$ cat src/rtl/avalon_mem_pkg.sv
// Shared types and constants for the start/done to Avalon-MM responder.
package avalon_mem_pkg;

    typedef enum logic [1:0] {
        IDLE    = 2'd0,
        REQ     = 2'd1,
        WAIT_RD = 2'd2,
        DONE    = 2'd3
    } avm_state_t;

    localparam int DEFAULT_TIMEOUT = 255;

    // Byte-enable width for a data bus of data_w bits.
    function automatic int be_width(input int data_w);
        return data_w / 8;
    endfunction

endpackage

$ cat src/rtl/avalon_mem_responder_if.sv
// Avalon-MM master-side signal bundle; master modport is the responder, slave is the interconnect.
interface avalon_mem_responder_if
    import avalon_mem_pkg::*;
#(
    parameter int ADDR_W = 32,
    parameter int DATA_W = 32,
    parameter int BE_W   = be_width(DATA_W)
) ();

    logic [ADDR_W-1:0] avm_address;
    logic              avm_read;
    logic              avm_write;
    logic [DATA_W-1:0] avm_writedata;
    logic [BE_W-1:0]   avm_byteenable;
    logic              avm_waitrequest;
    logic [DATA_W-1:0] avm_readdata;
    logic              avm_readdatavalid;

    modport master (
        output avm_address, avm_read, avm_write, avm_writedata, avm_byteenable,
        input  avm_waitrequest, avm_readdata, avm_readdatavalid
    );

    modport slave (
        input  avm_address, avm_read, avm_write, avm_writedata, avm_byteenable,
        output avm_waitrequest, avm_readdata, avm_readdatavalid
    );

endinterface

$ cat src/rtl/avm_timeout_ctr.sv
// Bus-wait watchdog: counts busy cycles since clear and flags the LIMIT-th one.
module avm_timeout_ctr
    import avalon_mem_pkg::*;
#(
    parameter int LIMIT = DEFAULT_TIMEOUT
) (
    input  logic CLK,
    input  logic RST_N,
    input  logic clr,
    input  logic en,
    output logic expired
);

    localparam int CW = $clog2(LIMIT + 1);

    logic [CW-1:0] count;

    // Combinational so the FSM can leave on the LIMIT-th busy cycle itself.
    assign expired = en && (count == CW'(LIMIT - 1));

    always_ff @(posedge CLK or negedge RST_N) begin
        if (!RST_N) begin
            count <= '0;
        end else if (clr) begin
            count <= '0;
        end else if (en && !expired) begin
            count <= count + 1'b1;
        end
    end

endmodule

$ cat src/rtl/avalon_mem_responder.sv
// Turns a start/done access request into one Avalon-MM read or write and reports completion.
// Optional bus-wait abort is compiled in with `define AVM_TIMEOUT_EN.
module avalon_mem_responder
    import avalon_mem_pkg::*;
#(
    parameter int ADDR_W  = 32,
    parameter int DATA_W  = 32,
    parameter int TIMEOUT = DEFAULT_TIMEOUT
) (
    input  logic                 CLK,
    input  logic                 RST_N,
    input  logic                 start,
    input  logic                 we,
    input  logic [ADDR_W-1:0]    addr,
    input  logic [DATA_W-1:0]    wdata,
    input  logic [DATA_W/8-1:0]  be,
    output logic                 done,
    output logic [DATA_W-1:0]    rdata,
    output logic                 error,
    avalon_mem_responder_if.master avm
);

    localparam int BE_W = be_width(DATA_W);

    avm_state_t        state, state_nxt;
    logic              we_q;
    logic [ADDR_W-1:0] addr_q;
    logic [DATA_W-1:0] wdata_q;
    logic [BE_W-1:0]   be_q;
    logic [DATA_W-1:0] rdata_q;
    logic              error_q;
    logic              capture;
    logic              abort;
    logic              timeout_hit;
    logic              accept;

    assign accept = (state == IDLE) && start;

`ifdef AVM_TIMEOUT_EN
    avm_timeout_ctr #(.LIMIT(TIMEOUT)) u_timeout_ctr (
        .CLK     (CLK),
        .RST_N   (RST_N),
        .clr     (accept),
        .en      ((state == REQ) || (state == WAIT_RD)),
        .expired (timeout_hit)
    );
`else
    logic unused_timeout;
    assign unused_timeout = |TIMEOUT;
    assign timeout_hit    = 1'b0;
`endif

    // NOTE: every always_comb output gets a default first so no path leaves it unassigned (no latch).
    always_comb begin
        state_nxt = state;
        capture   = 1'b0;
        abort     = 1'b0;
        unique case (state)
            IDLE: if (start) state_nxt = REQ;
            REQ: begin
                // Data or write acceptance beats the timeout when both land in the same cycle.
                if (!avm.avm_waitrequest && (we_q || avm.avm_readdatavalid)) begin
                    capture   = !we_q;
                    state_nxt = DONE;
                end else if (timeout_hit) begin
                    abort     = 1'b1;
                    state_nxt = DONE;
                end else if (!avm.avm_waitrequest) begin
                    state_nxt = WAIT_RD;
                end
            end
            WAIT_RD: begin
                if (avm.avm_readdatavalid) begin
                    capture   = 1'b1;
                    state_nxt = DONE;
                end else if (timeout_hit) begin
                    abort     = 1'b1;
                    state_nxt = DONE;
                end
            end
            DONE: state_nxt = IDLE;
            default: state_nxt = IDLE;
        endcase
    end

    // NOTE: sequential state uses non-blocking assignments so all registers update from pre-edge values.
    always_ff @(posedge CLK or negedge RST_N) begin
        if (!RST_N) begin
            state <= IDLE;
        end else begin
            state <= state_nxt;
        end
    end

    // NOTE: request registers drive the bus directly, so they are reset to give a defined idle bus.
    always_ff @(posedge CLK or negedge RST_N) begin
        if (!RST_N) begin
            we_q    <= 1'b0;
            addr_q  <= '0;
            wdata_q <= '0;
            be_q    <= '0;
        end else if (accept) begin
            we_q    <= we;
            addr_q  <= addr;
            wdata_q <= wdata;
            be_q    <= be;
        end
    end

    always_ff @(posedge CLK or negedge RST_N) begin
        if (!RST_N) begin
            rdata_q <= '0;
            error_q <= 1'b0;
        end else begin
            error_q <= abort;
            if (capture) begin
                rdata_q <= avm.avm_readdata;
            end else if (abort) begin
                rdata_q <= '0;
            end
        end
    end

    assign done  = (state == DONE);
    assign rdata = rdata_q;
    assign error = error_q;

    assign avm.avm_read       = (state == REQ) && !we_q;
    assign avm.avm_write      = (state == REQ) && we_q;
    assign avm.avm_address    = addr_q;
    assign avm.avm_writedata  = wdata_q;
    assign avm.avm_byteenable = be_q;

endmodule
$ cat src/flat_wrapper.sv
// flat-port wrapper written by rule: the top's interface ports become plain ports
module avalon_mem_responder_flat import avalon_mem_pkg::*;
#(
    parameter int ADDR_W  = 32,
    parameter int DATA_W  = 32,
    parameter int TIMEOUT = DEFAULT_TIMEOUT
)
  (CLK, RST_N, start, we, addr, wdata, be, done, rdata, error, avm_avm_address, avm_avm_read, avm_avm_write, avm_avm_writedata, avm_avm_byteenable, avm_avm_waitrequest, avm_avm_readdata, avm_avm_readdatavalid);
  avalon_mem_responder_if #(.ADDR_W(ADDR_W), .DATA_W(DATA_W)) avm_i ();
  input  logic CLK;
  input  logic RST_N;
  input  logic start;
  input  logic we;
  input  logic [ADDR_W-1:0] addr;
  input  logic [DATA_W-1:0] wdata;
  input  logic [DATA_W/8-1:0] be;
  output logic done;
  output logic [DATA_W-1:0] rdata;
  output logic error;
  output wire logic [$bits(avm_i.avm_address)-1:0] avm_avm_address;
  output wire logic [$bits(avm_i.avm_read)-1:0] avm_avm_read;
  output wire logic [$bits(avm_i.avm_write)-1:0] avm_avm_write;
  output wire logic [$bits(avm_i.avm_writedata)-1:0] avm_avm_writedata;
  output wire logic [$bits(avm_i.avm_byteenable)-1:0] avm_avm_byteenable;
  input wire logic [$bits(avm_i.avm_waitrequest)-1:0] avm_avm_waitrequest;
  input wire logic [$bits(avm_i.avm_readdata)-1:0] avm_avm_readdata;
  input wire logic [$bits(avm_i.avm_readdatavalid)-1:0] avm_avm_readdatavalid;
  assign avm_avm_address = avm_i.avm_address;
  assign avm_avm_read = avm_i.avm_read;
  assign avm_avm_write = avm_i.avm_write;
  assign avm_avm_writedata = avm_i.avm_writedata;
  assign avm_avm_byteenable = avm_i.avm_byteenable;
  assign avm_i.avm_waitrequest = avm_avm_waitrequest;
  assign avm_i.avm_readdata = avm_avm_readdata;
  assign avm_i.avm_readdatavalid = avm_avm_readdatavalid;
  avalon_mem_responder #(.ADDR_W(ADDR_W), .DATA_W(DATA_W), .TIMEOUT(TIMEOUT)) u_core (.CLK(CLK), .RST_N(RST_N), .start(start), .we(we), .addr(addr), .wdata(wdata), .be(be), .done(done), .rdata(rdata), .error(error), .avm(avm_i));
endmodule
$ cat config.mk
export PLATFORM = ihp-sg13g2
export DESIGN_NAME = avalon_mem_responder_flat
export DESIGN_NICKNAME = d
export VERILOG_FILES = /design/src/rtl/avalon_mem_pkg.sv /design/src/rtl/avalon_mem_responder_if.sv /design/src/rtl/avm_timeout_ctr.sv /design/src/rtl/avalon_mem_responder.sv /design/src/flat_wrapper.sv
export SDC_FILE = /design/constraint.sdc
export NUM_CORES = 1
export LEC_CHECK = 0
export BUFFER_PORTS_ARGS = -buffer_cell sg13g2_buf_1
export CORE_UTILIZATION = 40
export CTS_CLUSTER_DIAMETER = 100
export DETAILED_ROUTE_END_ITERATION = 10
export PLACE_DENSITY = 0.67
export SLEW_MARGIN = 10
export SYNTH_ARGS = -nofsm -noshare
export SYNTH_HDL_FRONTEND = slang
export SYNTH_HIERARCHICAL = 1
export SYNTH_SLANG_ARGS = --single-unit
$ cat constraint.sdc
create_clock -name CLK -period 2.25 [get_ports CLK]
set_input_delay 0.3375 -clock CLK [delete_from_list [all_inputs] [get_ports CLK]]
set_output_delay 0.3375 -clock CLK [all_outputs]
set_load 0.02 [all_outputs]
==> flow_summary.json, run 1 <==
{
  "status": "finished with violations",
  "violations": "fanout limit",
  "startpoint_type": "flop",
  "avgSynthCellArea_um2": 21.35,
  "cts_buffer_depth": 2,
  "p_leak_nw": 747.5,
  "hold_class": "in -> reg",
  "hold_viol": 0,
  "place.port_buffers": 208,
  "die-height_um": 185.4,
  "cts_sinks": 103,
  "gp_congestion": 0.5787,
  "dp_cells": 659,
  "rrSetupSlack_ps": 880,
  "crit_fanout": 8,
  "min_delay_path_depth": 2,
  "instances_no_fill": 685,
  "wl_mm": 20.85,
  "die-area_um2": 34390,
  "via_per_inst": 6.020,
  "cp.required_ps": 1910,
  "synthesis.nets": 530,
  "critPathKind": "reg -> out",
  "post-route-cell-area_um2": 11250,
  "fmax_ghz": 0.6293,
  "first_pass_iters": 4,
  "grt_max_degree": 17,
  "drv_fanout": 1,
  "synthCells": 424,
  "grt_pass1_vias": 4479,
  "fin_crit_ps": 1589,
  "worst_pin_slew_ps": 390.0,
  "grt_pass1_wl_mm": 31.67,
  "setup_viol_count_final": 0,
  "cts_setup_buffers": 0,
  "area_delta_synth_final_pct": 24.27,
  "drive_gt1_share_pct": 3.212,
  "finalSetupTns_ps": 0,
  "ys_seq_elements": 103,
  "antenna_found_initial": 0,
  "max_slew_margin_pct": 84.45,
  "core_area_um2": 22080,
  "fin_crit_sh_pct": 70.63,
  "dp_hpwl_mm": 17.15,
  "seq_area_um2": 5046,
  "slew_violations": 0,
  "io_pins": 210,
  "initial_core_util_pct": 41.00,
  "cts_made_buffers": 17,
  "drc": 0,
  "dpl_cell_area_um2": 10450,
  "gr-total-overflow": 0,
  "clock_latency_ps": 290,
  "cts-resized-gates": 0,
  "reg2reg_depth": 7,
  "worst_slack_ps": 660.9,
  "path_clk_slew_ps": 30,
  "ys_types": 18,
  "p_per_area_nw_per_um2": 726.1,
  "skew_ps": 2.092,
  "cts_root_buffer": "buf_8",
  "dr.first_iter.drc_count": 387,
  "track_usage_pct": 8.162,
  "arrival_ps": 1250,
  "rows": 39,
  "vias": 4124,
  "htree_levels": 4,
  "fin_hold_ws_ps": 230.3,
  "die_x_um": 185.4,
  "ir_drop_mv": 19.51,
  "rsz0062_at_grt": "no",
  "crit_path_end_kind": "output pin",
  "syn-cell-area_um2": 9052,
  "antenna_cells": 0,
  "multi_input_area_um2": 3190,
  "cts_tree": "built",
  "wl_per_cell_um": 30.44,
  "ant_nets": 0,
  "power_mw": 8.169,
  "cap_violations": 0,
  "yosys_warnings": 4,
  "cts_hold_buf": 0,
  "nFillCells": 1245,
  "n_tap_cell": 0,
  "synth_seq_area_share_pct": 55.75,
  "dp_slack_ps": 841.7,
  "nNetsFinal": 784,
  "fin_util_pct": 50.95
}
==> cells in the mapped netlist <==
master    number  area, um^2
a221oi_1      33       479.0
buf_8          8       188.7
inv_1         36       196.0
buf_4         11       159.7
mux2_1        69        1252
nand2_2        1       10.89
and2_1        34       308.4
buf_16         2       90.72
nor2b_1        4       36.29
a21o_1         2       25.40
buf_2         12       108.9
a22oi_1       32       347.2
buf_1          9       65.32
nand3b_1      32       406.4
nand3_1       32       290.3
dfrbpq_1     103        5046
nor2_2         3       32.66
tielo          1       7.258
==> sequential cells by signal, indices dropped and copies added (netlist names) <==
name                       flops
u_core/avm.avm_address        32
u_core/avm.avm_writedata      32
u_core/rdata                  32
u_core/avm.avm_byteenable      4
u_core/state                   2
u_core/we_q                    1
==> worst paths after layout <==
kind | startpoint | end
worst max-delay path | u_core/state[0] | avm_avm_read
worst min-delay path | addr[30] | u_core/avm.avm_address[30]
worst max register to register | u_core/state[1] | u_core/rdata[19]
worst min register to register | u_core/avm.avm_writedata[15] | u_core/avm.avm_writedata[15]
max in group asynchronous | RST_N | u_core/avm.avm_address[15]
min in group asynchronous | RST_N | u_core/rdata[12]
==> cells in the final DEF, fill, tap and decap left out <==
| cell | synthesis | layout |
|---|---|---|
| inv_1 | 36 | 45 |
| mux2_1 | 69 | 69 |
| a22oi_1 | 32 | 32 |
| and2_1 | 34 | 34 |
| dfrbpq_1 | 103 | 103 |
| nand2_2 | 1 | 1 |
| buf_1 | 9 | 276 |
| a21o_1 | 2 | 2 |
| tielo | 1 | 1 |
| a221oi_1 | 33 | 33 |
| nor2b_1 | 4 | 4 |
| nor2_2 | 3 | 3 |
| nand3b_1 | 32 | 32 |
| buf_8 | 8 | 1 |
| buf_2 | 12 | 1 |
| nand3_1 | 32 | 32 |
| buf_16 | 2 | 16 |
==> power breakdown <==
part           switching (mW)  internal (mW)  total [mW]
Sequential              0.335           3.64        3.98
Combinational            1.46           1.12        2.58
Clock                   0.537           1.08        1.61
==> cell type report <==
cell class                      count  area share [%]
Clock buffer                       17           6.661
Clock inverter                      9          0.4355
Inverter                           36           1.742
Multi-Input combinational cell    242           28.35
Sequential cell                   103           44.85
Tie cell                            1         0.06452
Timing Repair Buffer              277           17.89
==> critical path, stage by stage (launching register included) <==
cell and delay, ps:
dfrbpq_1 240, nor2b_1 370, nor2b_1 200, buf_1 150
==> kinds of logic after synthesis <==
kind of cell / Yosys count / share of synthesized area [%]
AOI/OAI and AO/OA: 67 / 9.409
buffers and inverters: 78 / 8.941
DFF: 103 / 55.75
muxes: 69 / 13.83
other: 1 / 0.08019
and+or+nand+nor: 106 / 11.99
==> routing by layer <==
metal / track usage, % / wire length [um] / vias to the layer above
Metal5: 0 / 8 / -
Metal4: 0.07833 / 392 / 4
Metal3: 13.18 / 9489 / 91
Metal2: 20.08 / 10960 / 1907
Metal1: - / - / 2122
Power figures use the tool's default switching activity.
==> run 2, diff against run 1 <==
==> constraint.sdc (replaced) <==
create_clock -name CLK -period 1.55 [get_ports CLK]
set_input_delay 0.2325 -clock CLK [delete_from_list [all_inputs] [get_ports CLK]]
set_output_delay 0.2325 -clock CLK [all_outputs]
set_load 0.02 [all_outputs]
==> run 2 against run 1 <==
  * The flow still finishes with violations (fanout limit)
  * Sequential power grew 45%
  * Worst hold slack lost 100 ps
  * Global-route usage shrank 0.22 points
  * Sequential share of layout area shrank 0.12 points
  * Design area grew 0.26%
  * Critical endpoint unchanged
  * Largest power group unchanged
==> flow_summary.json, run 2 (synthesized netlist as in run 1, its figures left out) <==
{
  "grt_max_degree": 17,
  "cts_root_buffer": "buf_8",
  "path_clk_slew_ps": 30,
  "grt_pass1_wl_mm": 31.20,
  "status": "finished with violations",
  "route.metal3.wl_mm": 9.257,
  "fin_hold_ws_ps": 129.3,
  "fin_crit_sh_pct": 81.22,
  "htree_levels": 4,
  "via_per_inst": 6.006,
  "path_common_cell": "nor2b_1",
  "gp_congestion": 0.5834,
  "ant_nets": 0,
  "fmax_ghz": 0.7943,
  "ir_drop_mv": 10.37,
  "cts_buffer_depth": 2,
  "vias": 4120,
  "p_per_area_nw_per_um2": 1054,
  "critical_path.top_delay_family": "simple AND/OR/NAND/NOR gates",
  "rows": 39,
  "die-area_um2": 34390,
  "startpoint_type": "flop",
  "skew_ps": 2.752,
  "crit_fanout": 7,
  "max_slew_margin_pct": 90.04,
  "initial_core_util_pct": 41.00,
  "place.port_buffers": 208,
  "crit_buf_inv": 1,
  "crit_path_max_incr_delay_ps": 240,
  "area_delta_synth_final_pct": 24.59,
  "wl_metal2_mm": 10.95,
  "routed-wl-metal4_um": 482,
  "most-common-layout-cells": "268 x buf_1, 103 x dfrbpq_1, 69 x mux2_1",
  "dpl_cell_area_um2": 10480,
  "drv_fanout": 1,
  "dr.first_iter.drc_count": 276,
  "post-route-cell-area_um2": 11280,
  "die-height_um": 185.4,
  "fin_util_pct": 51.08,
  "p_leak_nw": 744.5,
  "cp.required_ps": 1320,
  "n_tap_cell": 0,
  "cts_made_buffers": 17,
  "drc": 0,
  "finalSetupTns_ps": 0,
  "antenna_cells": 0,
  "slew_violations": 0,
  "final_common_cell": "buf_1",
  "crit_path_end_kind": "output pin",
  "grt_pass1_vias": 4555,
  "critPathKind": "reg -> out",
  "io_pins": 210,
  "setup_viol_count_final": 0,
  "cts_setup_buffers": 0,
  "cap_violations": 0,
  "die_x_um": 185.4,
  "wl_per_cell_um": 30.17,
  "worst_pin_slew_ps": 249.8,
  "cts-resized-gates": 0,
  "drive_gt1_share_pct": 4.519,
  "nFillCells": 1253,
  "antenna_found_initial": 0,
  "cts_hold_buf": 0,
  "cts_sinks": 103,
  "cp_cell_sequence": "nor2b_1 > nor2b_1 > buf_1",
  "nNetsFinal": 785,
  "clock_latency_ps": 290,
  "core_area_um2": 22080,
  "hold_viol": 0,
  "violations": "fanout limit",
  "wl_mm": 20.69,
  "first_pass_iters": 4,
  "gr-total-overflow": 0,
  "track_usage_pct": 7.943,
  "cts_tree": "built",
  "hold_class": "in -> reg",
  "crit_slowest_cell": "dfrbpq_1",
  "arrival_ps": 1030,
  "dp_hpwl_mm": 16.82,
  "rsz0062_at_grt": "no",
  "fin_crit_ps": 1259
}
run 2: area by class of cell:
type	count	area, um^2	area share, %
Tie cell	1	7.258	0.06435
Clock inverter	9	48.99	0.4344
Multi-Input combinational cell	242	3190	28.28
Sequential cell	103	5046	44.74
Inverter	36	196.0	1.737
Clock buffer	17	749.3	6.644
Timing Repair Buffer	278	2041	18.10
run 2: where the power goes:
part | switching, mW | internal [mW]
sequential | 0.492 | 5.29
clock | 0.785 | 1.56
combinational | 2.12 | 1.64
run 2: per-stage QoR:
stage	instances	power [mW]	setup slack [ps]
floorplan	424	8.499	558.6
global placement	660	9.523	438.2
detailed placement	660	9.610	370.7
finish	686	11.88	291.1
CTS	686	11.99	257.1
global route	686	12.45	186.0
run 2: path summary, 6_finish.rpt:
kind                                                    from                           end  slack [ps]  cells past startpoint
worst max register to register               u_core/state[0]              u_core/rdata[22]         350                      5
worst min register to register  u_core/avm.avm_byteenable[0]  u_core/avm.avm_byteenable[0]         310                      1
worst min-delay path                                addr[10]    u_core/avm.avm_address[10]         130                      2
min in group asynchronous                              RST_N   u_core/avm.avm_writedata[9]         410                      2
worst max-delay path                         u_core/state[0]                  avm_avm_read         290                      3
max in group asynchronous                              RST_N     u_core/avm.avm_address[5]         810                      3
run 2: routing by layer:
metal   track usage (%)  share of wire, %
Metal5                0            0.0048
Metal3            12.83                45
Metal2            19.43                53
Metal4           0.1828               2.3
==> run 3, diff against run 2 <==
==> constraint.sdc (replaced) <==
create_clock -name CLK -period 1.3 [get_ports CLK]
set_input_delay 0.195 -clock CLK [delete_from_list [all_inputs] [get_ports CLK]]
set_output_delay 0.195 -clock CLK [all_outputs]
set_load 0.02 [all_outputs]
==> run 3 against run 2 <==
  * The run still ends with fanout limit unresolved
  * Clock power is 19% higher
  * Total power grew 20%
  * Via count rose by 0.15%
  * Worst hold slack lost 47 ps
  * Global-route usage is 0.22 points higher
  * Clock skew grew 6.8 ps
  * Utilization rose by 0.53 points
  * Register-to-register slack got worse by 200 ps
  * Cell count increased by 0.73%
  * First-iteration DRC count is 13% lower
  * Design area increased by 1.0%
  * Sequential cell count unchanged
  * Largest cell class unchanged
  * Highest routed layer is now Metal4
==> flow_summary.json, run 3 (synthesized netlist as in run 1, its figures left out) <==
{
  "status": "finished with violations",
  "violations": "fanout limit",
  "cts_made_buffers": 17,
  "drive_gt1_share_pct": 6.802,
  "path_clk_slew_ps": 30,
  "htree_levels": 4,
  "reg2reg_to": "u_core/rdata[28]",
  "die-height_um": 185.4,
  "clkPwrFrac_pct": 19.7,
  "area_delta_synth_final_pct": 25.90,
  "fin_crit_sh_pct": 89.69,
  "final_common_cell": "buf_1",
  "initial_core_util_pct": 41.00,
  "cts_tree": "built",
  "ir_drop_mv": 35.83,
  "wl_metal2_mm": 11.18,
  "drc": 0,
  "die-area_um2": 34390,
  "power_mw": 14.26,
  "routed-wl-metal4_um": 350,
  "finalSetupTns_ps": 0,
  "cts_sinks": 103,
  "dp_hpwl_mm": 17.02,
  "vias": 4126,
  "crit_fanout": 7,
  "dr.first_iter.drc_count": 239,
  "multi_input_area_um2": 3193,
  "grt_max_degree": 17,
  "cp.required_ps": 1110,
  "drv_fanout": 1,
  "fin_util_pct": 51.62,
  "setup_viol_count_final": 0,
  "power_frac_seq_pct": 48.4,
  "cts_root_buffer": "buf_8",
  "startpoint_type": "flop",
  "grt_pass1_wl_mm": 31.58,
  "nNetsFinal": 790,
  "p_int_mw": 10.18,
  "antenna_cells": 0,
  "cp-startpoint": "u_core/state[0]",
  "hold_class": "in -> reg",
  "gp_congestion": 0.5850,
  "crit_path_end_kind": "output pin",
  "swShare_pct": 28.61,
  "hold-path-endpoint": "u_core/avm.avm_address[12]",
  "cts_hold_buf": 0,
  "antenna_found_initial": 0,
  "track_usage_pct": 8.159,
  "n_tap_cell": 0,
  "rrSetupSlack_ps": 150,
  "p_per_area_nw_per_um2": 1251,
  "ant_nets": 0,
  "worst_pin_slew_ps": 271.1,
  "io_pins": 210,
  "cts_buffer_depth": 2,
  "fin_crit_ps": 1166,
  "die_x_um": 185.4,
  "critPathKind": "reg -> out",
  "first_pass_iters": 4,
  "rows": 39,
  "rsz0062_at_grt": "no",
  "fmax_ghz": 0.8577,
  "arrival_ps": 970,
  "reg2reg_depth": 5,
  "place.port_buffers": 208,
  "crit-reg2reg-launch": "u_core/state[1]",
  "cap_violations": 0,
  "combPwrFrac_pct": 32.0,
  "most-common-layout-cells": "258 x buf_1, 103 x dfrbpq_1, 69 x mux2_1",
  "route.metal3.wl_mm": 9.470,
  "min_from": "addr[12]",
  "gr-total-overflow": 0,
  "via_per_inst": 5.971,
  "skew_ps": 9.563,
  "fin_hold_ws_ps": 82.44,
  "seq_area_um2": 5046,
  "grt_pass1_vias": 4463,
  "netSwitchingPower_mw": 4.078,
  "min_delay_path_depth": 2,
  "slew_violations": 0,
  "core_area_um2": 22080,
  "wl_per_cell_um": 30.39,
  "hold_viol": 0,
  "clock_latency_ps": 300,
  "p_leak_nw": 741.9,
  "max_slew_margin_pct": 89.19,
  "nFillCells": 1230,
  "wl_mm": 21.00
}
-- run 3: cell types whose count changed in the layout (fill, tap and decap cells not counted), sizes merged --
cell,delta
buf,+5
-- run 3: area by class of cell --
cell class / count / area share, %
multi-input combinational: 242 / 28.02
clock buffer: 17 / 6.575
timing repair buffer: 283 / 18.91
tie: 1 / 0.06368
inverter: 36 / 1.719
clock inverter: 9 / 0.4299
sequential: 103 / 44.28
-- run 3: how the worst max path moves through the flow --
| stage | end |
|---|---|
| 2_1_floorplan | avm_avm_read |
| 3_3_place_gp | u_core/rdata[29] |
| 3_5_place_dp | u_core/rdata[23] |
| 4_1_cts | avm_avm_read |
| 5_1_grt | avm_avm_read |
| 6_report | avm_avm_read |
-- run 3: per-stage QoR --
stage,instance area [um^2],setup WS [ps],instances
final,11400,134.1,691
after global routing,11400,16.31,691
after CTS,11390,19.61,691
after detailed placement,10590,146.0,665
after global placement,10570,227.9,662
after floorplan,9052,346.1,424
-- run 3: worst max-delay path: stages (launching register included) --
cell and delay, ps:
dfrbpq_1 240, nor2b_2 170, nor2b_1 150, buf_2 130
-- run 3: power groups by stage --
stage               logic [mW]  clock network [mW]  registers, mW
finish                    4.56                2.80           6.89
global route              4.94                2.97           7.04
CTS                       4.60                2.86           6.92
detailed placement        4.60                   0           6.93
global placement          4.50                   0           6.89
floorplan                 2.53                   0           7.60
-- run 3: per-layer routing --
metal | track usage (%) | part of all wire, % | vias to the layer above
Metal5 | 0 | 0 | -
Metal4 | 0 | 1.7 | 0
Metal3 | 12.86 | 45 | 84
Metal2 | 20.56 | 53 | 1903
Metal1 | - | - | 2139
-- run 3: repair_timing --
action | 4_1_cts | 5_1_grt
setup buffers | 0 | 0
gates resized for setup | 0 | 2
endpoints found under the setup margin | 0 | 2
